File: config.mk
export PLATFORM = asap7
export DESIGN_NAME = table_port_arbiter
export DESIGN_NICKNAME = d
export VERILOG_FILES = /design/src/rtl/table_port_arbiter.sv
export SDC_FILE = /design/constraint.sdc
export NUM_CORES = 1
export LEC_CHECK = 0
export BUFFER_PORTS_ARGS = -buffer_cell BUFx2_ASAP7_75t_R
export CAP_MARGIN = 20
export CELL_PAD_IN_SITES_DETAIL_PLACEMENT = 0
export CELL_PAD_IN_SITES_GLOBAL_PLACEMENT = 1
export CORE_MARGIN = 3
export CORE_UTILIZATION = 40
export CORNER = BC
export DETAILED_ROUTE_END_ITERATION = 10
export GPL_TIMING_DRIVEN = 0
export PLACE_DENSITY_LB_ADDON = 0.1
export SKIP_LAST_GASP = 1
export SYNTH_ARGS = -nofsm -noshare
export SYNTH_HDL_FRONTEND = slang
export SYNTH_SLANG_ARGS = --single-unit
File: constraint.sdc
# times in ps, capacitances in fF
create_clock -name clk -period 620 [get_ports clk]
set_input_delay 124 -clock clk [delete_from_list [all_inputs] [get_ports clk]]
set_output_delay 124 -clock clk [all_outputs]
set_load 2 [all_outputs]
File: src/rtl/table_port_arbiter.sv
// Round-robin arbiter sharing one 256x8 table port among NUM_REQ cores (IDLE -> ACCESS -> DONE).
// Optional burst locking is enabled by defining TABLE_ARB_LOCK_EN.
module table_port_arbiter #(
  parameter int NUM_REQ   = 4,
  parameter int ADDR_W    = 8,
  parameter int DATA_W    = 8,
  parameter int MAX_BURST = 4
) (
  input  logic                      clk,
  input  logic                      reset,
  input  logic [NUM_REQ-1:0]        req,
  input  logic [NUM_REQ-1:0]        lock,
  input  logic [NUM_REQ-1:0]        we,
  input  logic [NUM_REQ*ADDR_W-1:0] addr,
  input  logic [NUM_REQ*DATA_W-1:0] wdata,
  output logic [NUM_REQ-1:0]        gnt,
  output logic [NUM_REQ-1:0]        ack,
  output logic [DATA_W-1:0]         rdata,
  output logic [ADDR_W-1:0]         mem_addr,
  output logic                      mem_we,
  output logic [DATA_W-1:0]         mem_wdata,
  input  logic [DATA_W-1:0]         mem_rdata
);

  localparam int IDX_W = (NUM_REQ > 1) ? $clog2(NUM_REQ) : 1;

  typedef enum logic [1:0] {IDLE, ACCESS, DONE} state_t;

  state_t                           state, nextState;
  logic [IDX_W-1:0]                 ptr, owner, arbIdx, selIdx;
  logic [NUM_REQ-1:0]               ownerOh, arbMask;
  logic                             arbValid, arbGo, contGo, weLatch;
  logic [NUM_REQ-1:0][ADDR_W-1:0]   addrArr;
  logic [NUM_REQ-1:0][DATA_W-1:0]   wdataArr;

  for (genvar i = 0; i < NUM_REQ; i++) begin : gSlice
    assign addrArr[i]  = addr[i*ADDR_W +: ADDR_W];
    assign wdataArr[i] = wdata[i*DATA_W +: DATA_W];
  end

  always_comb begin
    ownerOh        = '0;
    ownerOh[owner] = 1'b1;
  end

  // The owner finishing in DONE is masked so it cannot be granted twice in a row by arbitration.
  assign arbMask = req & ~((state == DONE) ? ownerOh : '0);

  always_comb begin
    logic [IDX_W-1:0] idx;
    arbValid = 1'b0;
    arbIdx   = ptr;
    idx      = ptr;
    // Descending scan so the candidate closest to ptr is the last (winning) assignment.
    for (int k = NUM_REQ - 1; k >= 0; k--) begin
      idx = ptr + IDX_W'(k);
      if (arbMask[idx]) begin
        arbValid = 1'b1;
        arbIdx   = idx;
      end
    end
  end

`ifdef TABLE_ARB_LOCK_EN
  logic [3:0] burstCnt;
  logic       unusedLock;
  assign unusedLock = 1'b0;
  assign contGo = (state == DONE) && lock[owner] && req[owner] &&
                  (burstCnt < 4'(MAX_BURST - 1));

  always_ff @(posedge clk or posedge reset) begin
    if (reset)      burstCnt <= '0;
    else if (arbGo) burstCnt <= '0;
    else if (contGo) burstCnt <= burstCnt + 4'd1;
  end
`else
  logic unusedLock;
  assign unusedLock = ^lock;
  assign contGo     = 1'b0;
`endif

  // State register
  always_ff @(posedge clk or posedge reset) begin
    if (reset) state <= IDLE;
    else       state <= nextState;
  end

  // Next-state and arbitration decision
  always_comb begin
    nextState = state;
    arbGo     = 1'b0;
    case (state)
      IDLE: begin
        if (arbValid) begin
          arbGo     = 1'b1;
          nextState = ACCESS;
        end
      end
      ACCESS: nextState = DONE;
      DONE: begin
        if (contGo) begin
          nextState = ACCESS;
        end else if (arbValid) begin
          arbGo     = 1'b1;
          nextState = ACCESS;
        end else begin
          nextState = IDLE;
        end
      end
      default: nextState = IDLE;
    endcase
  end

  assign selIdx = arbGo ? arbIdx : owner;

  // Request fields are captured only when a new access is launched.
  always_ff @(posedge clk or posedge reset) begin
    if (reset) begin
      ptr       <= '0;
      owner     <= '0;
      weLatch   <= 1'b0;
      mem_addr  <= '0;
      mem_wdata <= '0;
      rdata     <= '0;
    end else begin
      if (arbGo) begin
        owner <= arbIdx;
        ptr   <= arbIdx + IDX_W'(1);
      end
      if (arbGo || contGo) begin
        weLatch   <= we[selIdx];
        mem_addr  <= addrArr[selIdx];
        mem_wdata <= wdataArr[selIdx];
      end
      if (state == ACCESS) rdata <= mem_rdata;
    end
  end

  // Outputs decode from state, so an asynchronous reset drops them immediately.
  always_comb begin
    gnt    = (state != IDLE)   ? ownerOh : '0;
    ack    = (state == DONE)   ? ownerOh : '0;
    mem_we = (state == ACCESS) && weLatch;
  end

endmodule

==> flow_summary.json, run 1 <==
{
  "m4_length_um": 207,
  "grt_pass1_wl_um": 1560,
  "worst_r2r_path_depth": 9,
  "hold_path_end": "ptr[0]",
  "period_share_pct": 52.5,
  "clock_latency_ps": 38,
  "cts_buffer_depth": 2,
  "worst_pin_slew_ps": 203,
  "setup_viol": 0,
  "fin_total_pwr_w": 0.000732,
  "synth_comb_area_leader": "compound AO/OA/AOI/OAI gates",
  "dp_hpwl_um": 892,
  "port_buffers": 113,
  "relSlewSlack_pct": 36.7,
  "die-area_um2": 233,
  "cts_sinks": 31,
  "syn_avg_cell_area_um2": 0.134,
  "syn_inst": 257,
  "synth-simple-area-share_pct": 13.6,
  "slew_viol_final": 0,
  "io_pins": 119,
  "synthAdderAreaFrac_pct": 0,
  "initial_core_util_pct": 41.8,
  "die_y_um": 15.3,
  "ys_seq_area_share_pct": 34.2,
  "grt_max_degree": 32,
  "rows": 33,
  "cts_buffers": 5,
  "globalplace.congestion": 0.501,
  "regArea_um2": 11.8,
  "synth_seq_cells": 31,
  "avgRoutedWirePerCell_um": 2.25,
  "ctsResizeCount": 0,
  "worstPathArrival_ps": 201,
  "required_ps": 496,
  "cts_tree": "done",
  "htreeDepth": 2,
  "rrSetupSlack_ps": 323,
  "fin_skew_ps": 2.87,
  "postCtsHoldBufs": 0,
  "final_common_cell": "BUFx2",
  "synth_xor_area_share_pct": 0.467,
  "tns_ps": 0,
  "synth-compound-area-share_pct": 41.5,
  "routed_wl_um": 1070,
  "cts_root_buffer": "BUFx2",
  "final_cell_mix": "BUFx2 (129), AO21x1 (44), OA21x2 (43), INVx1 (33)",
  "m2_length_um": 299,
  "fillCellCount": 521,
  "period_needed_ps": 325,
  "fin_nets": 493,
  "yosys_warnings": 1,
  "crit_fanout": 10,
  "grt.overflow.total": 0,
  "crit_type": "register to output port",
  "holdWs_ps": 48.3,
  "core-area_um2": 82.3,
  "synth_cell_type_count": 34,
  "rsz0062_at_grt": "no",
  "hold_path_depth": 1,
  "max_freq_mhz": 3070,
  "max_cap_violations": 0,
  "r2r_end": "mem_addr[2]",
  "multiInputGateArea_um2": 19.1,
  "cp-start-kind": "register",
  "post-cts-setup-buffers": 0,
  "synthFlopType": "DFFASRHQNx1",
  "netlist_area_um2": 34.4,
  "min_from": "ptr[0]",
  "vias_per_cell": 6.12,
  "num_vias": 2899,
  "track_usage_pct": 5.49,
  "power.density_nw_per_um2": 15700,
  "hold_viol": 0,
  "clkTransAtPathRegs_ps": 24,
  "p_leak_nw": 23.5,
  "outcome": "finished clean",
  "r2r_start": "owner[1]",
  "hold_path.class": "register to register",
  "ir_worst_vdd_uv": 3230,
  "diodes": 0,
  "grt_pass1_vias": 2880,
  "drt_iter0_markers": 72,
  "drc": 0,
  "fp.dieW_um": 15.3,
  "drtAntennaViolNets": 0,
  "async_flop_share_pct": 100,
  "syn_to_final_growth_pct": 35.9,
  "end_kind": "output port",
  "dr_wl_m3_um": 397,
  "layout-drive-gt1-share_pct": 53.7,
  "drtPass1Iterations": 4
}
==> cell type report <==
class | instances | share of cell area [%]
clock buffer | 7 | 1.66
multi-input combinational | 170 | 40.9
buffer | 19 | 3.90
inverter | 36 | 3.56
clock inverter | 1 | 0.156
tap | 66 | 4.12
timing repair buffer | 113 | 17.6
tie | 31 | 2.90
sequential | 31 | 25.2
==> synthesized netlist by cell type, types with 2 or more instances <==
master       count  area, µm²
AOI21x1          3      0.350
OA221x2         16       3.73
AND2x2           5      0.437
NOR2x1           7      0.612
OA21x2          43       4.39
AO21x1          44       3.85
INVx2            2      0.117
OA31x2           2      0.437
BUFx6f           5      0.729
NAND2x2          2      0.292
AO221x1          2      0.292
OR3x1            3      0.262
DFFASRHQNx1     31       11.8
OAI21x1          6      0.700
NAND2x1         20       1.75
AND3x1           5      0.437
INVx1           33       1.44
BUFx2           11      0.802
BUFx3            2      0.175
==> cells by family after synthesis <==
| kind of cell | Yosys count |
|---|---|
| AOI/OAI and AO/OA | 120 |
| xor gates and xnor gates | 1 |
| buffers and inverters | 55 |
| and+or+nand+nor | 49 |
| DFF | 31 |
| other | 1 |
==> critical path: stages (launching register included) <==
cell         delay [ps]
DFFASRHQNx1          58
INVx2                13
BUFx2                26
NAND2x1              34
NOR2x1               12
BUFx2                18
==> worst max path at each step <==
stage,from,to,slack [ps],cells after the start
3_5_place_dp,req[3],mem_wdata[3],276,11
3_3_place_gp,req[3],mem_wdata[6],276,11
6_report,state[0],mem_we,295,5
4_1_cts,state[0],mem_we,293,5
5_1_grt,state[0],mem_we,283,5
2_1_floorplan,req[3],mem_addr[7],303,10
==> layer usage <==
layer / GRT usage (%) / up-vias / part of all wire (%)
M6: 0 / 0 / 0
M3: 8.81 / 174 / 37
M1: - / 1159 / -
M5: 4.91 / 0 / 15
M2: 8.57 / 1484 / 28
M7: 0 / - / 0
M4: 5.53 / 82 / 19
==> flip-flops by register name, indices dropped and copies added (netlist names) <==
| register | cells |
|---|---|
| mem_wdata | 8 |
| rdata | 8 |
| state | 2 |
| mem_addr | 8 |
| owner | 2 |
| ptr | 2 |
| weLatch | 1 |
==> through the flow <==
step | util, % | instances | setup WS [ps] | area (µm²)
3_5_place_dp | 55.7 | 466 | 276 | 45.8
2_1_floorplan | - | 287 | 303 | 35.7
5_1_grt | 56.7 | 474 | 283 | 46.7
4_1_cts | 56.7 | 474 | 293 | 46.7
6_report | 56.7 | 474 | 295 | 46.7
3_3_place_gp | 55.7 | 466 | 276 | 45.8
==> report_power, final <==
group / switching (W) / internal [W] / total [W]
Clock: 0.0000288 / 0.0000298 / 0.0000586
Combinational: 0.000251 / 0.000253 / 0.000504
Sequential: 0.0000293 / 0.000140 / 0.000169
Total: 0.000309 / 0.000423 / 0.000732
No activity file was read; power rests on OpenSTA's default activity.
==> run 2, diff against run 1 <==
--- a/config.mk
+++ b/config.mk
@@ -10,7 +10,7 @@
 export CELL_PAD_IN_SITES_DETAIL_PLACEMENT = 0
 export CELL_PAD_IN_SITES_GLOBAL_PLACEMENT = 1
 export CORE_MARGIN = 3
-export CORE_UTILIZATION = 40
+export CORE_UTILIZATION = 37
 export CORNER = BC
 export DETAILED_ROUTE_END_ITERATION = 10
 export GPL_TIMING_DRIVEN = 0
==> constraint.sdc (replaced) <==
# times in ps, capacitances in fF
create_clock -name clk -period 300 [get_ports clk]
set_input_delay 60 -clock clk [delete_from_list [all_inputs] [get_ports clk]]
set_output_delay 60 -clock clk [all_outputs]
set_load 2 [all_outputs]
==> run 2 against run 1 <==
Combinational power is 110% higher. Clock skew down 0.30 ps. Cell count is 1.3% higher. Critical path type is now register to register. Clock power grew 100%. Register-to-register slack lost 310 ps. Worst hold slack got worse by 14 ps.
==> flow_summary.json, run 2 (synthesis results as in run 1) <==
{
  "outcome": "finished clean",
  "die_y_um": 15.6,
  "cts_root_buffer": "BUFx2",
  "grt_max_degree": 32,
  "clock_latency_ps": 37,
  "layout-drive-gt1-share_pct": 54.1,
  "track_usage_pct": 5.22,
  "htreeDepth": 2,
  "crit_fanout": 10,
  "globalplace.congestion": 0.513,
  "fin_cells": 480,
  "worst_pin_slew_ps": 205,
  "worst_r2r_path_depth": 9,
  "core-area_um2": 88.2,
  "worst-path-stages": 9,
  "end_kind": "register",
  "p_sw_share_pct": 41.9,
  "dpl.cell_count": 468,
  "max_freq_mhz": 3490,
  "dr_wl_m3_um": 419,
  "final_common_cell": "BUFx2",
  "use_m2_pct": 8.47,
  "fin_skew_ps": 2.57,
  "slowest_stage": "DFFASRHQNx1",
  "relSlewSlack_pct": 35.8,
  "drtAntennaViolNets": 0,
  "path_delay_family": "simple AND/OR/NAND/NOR gates",
  "hold_path.class": "primary input to register",
  "rows": 34,
  "cts_buffer_depth": 2,
  "period_needed_ps": 287,
  "fp.dieW_um": 15.6,
  "num_vias": 2938,
  "drt_iter0_markers": 60,
  "m4_length_um": 193,
  "grt_pass1_vias": 2900,
  "regArea_um2": 11.8,
  "clkTransAtPathRegs_ps": 23,
  "io_pins": 119,
  "required_ps": 325,
  "path_buf_inv": 3,
  "diodes": 0,
  "globalRoutem4Util_pct": 5.00,
  "vias_per_cell": 6.12,
  "power.density_nw_per_um2": 32400,
  "drc": 0,
  "cp-start-kind": "register",
  "hold_path_depth": 2,
  "grt-busiest-layer": "M2",
  "p_int_w": 0.000888,
  "cts_buffers": 5,
  "ir_worst_vdd_uv": 7860,
  "crit_type": "register to register",
  "worstPathArrival_ps": 312,
  "syn_to_final_growth_pct": 37.1,
  "slowest_delay_ps": 55,
  "pwr-share-clk_pct": 7.8,
  "port_buffers": 113,
  "cts_tree": "done",
  "max_cap_violations": 0,
  "largestRegisters": "mem_addr: 8 flops, mem_wdata: 8 flops, rdata: 8 flops",
  "initial_core_util_pct": 38.9,
  "avgRoutedWirePerCell_um": 2.26,
  "routed_wl_um": 1090,
  "final_cell_mix": "BUFx2 (128), AO21x1 (44), OA21x2 (43), INVx1 (33)",
  "drtPass1Iterations": 4,
  "dp_hpwl_um": 912,
  "p_leak_nw": 23.8,
  "power.switching_w": 0.000640,
  "combPwrFrac_pct": 69.5,
  "fin_nets": 497,
  "setup_viol": 0,
  "hold_viol": 0,
  "cp_common_cell": "BUFx3",
  "grt_pass1_wl_um": 1580,
  "crit_chain": "INVx2, OR4x2, AO32x1, AO22x1, OR3x1, BUFx3, NAND2x2, BUFx3, OA221x2",
  "die-area_um2": 245,
  "fillCellCount": 527,
  "m3_usage_pct": 8.45,
  "grt.overflow.total": 0,
  "p_seq_share_pct": 22.8,
  "slew_viol_final": 0,
  "cts_sinks": 31,
  "period_share_pct": 95.6,
  "tns_ps": 0,
  "rsz0062_at_grt": "no",
  "multiInputGateArea_um2": 19.1,
  "m2_length_um": 327
}
## run 2: per-stage QoR
stage                     hold slack, ps  power, W  instance area (µm²)  setup WS, ps  util (%)
after floorplan                     45.6   0.00120                 35.7          27.0         -
after global routing                30.9   0.00160                 47.1          5.00      53.4
after global placement              48.5   0.00141                 45.9          5.08      52.0
final                               33.9   0.00153                 47.1          13.3      53.4
after detailed placement            48.8   0.00141                 45.9          5.71      52.0
after CTS                           32.7   0.00153                 46.7          1.74      53.0
## run 2: final timing paths
check,end,slack (ps),start
max,mem_addr[1],13,owner[1]
min,rdata[3],34,mem_rdata[3]
max reg2reg,mem_addr[1],13,owner[1]
min reg2reg,ptr[0],48,ptr[0]
max in group asynchronous,mem_wdata[3],196,reset
min in group asynchronous,rdata[0],69,reset
## run 2: timing repair
item	4_1_cts	5_1_grt
setup buffers	0	4
resized for setup	0	1
endpoints found under the setup margin	0	10
hold endpoints to repair	0	0
hold buffers	0	0
## run 2: final cells by class
class                           instances  share of cell area [%]
Multi-Input combinational cell        170                    40.5
Tap cell                               68                    4.21
Tie cell                               31                    2.88
Clock inverter                          1                   0.155
Clock buffer                            7                    1.64
Timing Repair Buffer                  117                    18.2
Buffer                                 19                    3.90
Inverter                               36                    3.53
Sequential cell                        31                    24.9
## run 2: power groups by stage
stage / registers (W) / logic [W] / clock network (W)
after global routing: 0.000353 / 0.00112 / 0.000126
after detailed placement: 0.000358 / 0.00106 / 0
after floorplan: 0.000351 / 0.000854 / 0
after CTS: 0.000352 / 0.00106 / 0.000121
after global placement: 0.000356 / 0.00105 / 0
final: 0.000348 / 0.00106 / 0.000119
## run 2: layer usage
metal	up-vias	share of wire, %
M4	68	18
M7	-	0
M5	2	13
M6	0	0
M3	179	39
M1	1167	-
M2	1522	30
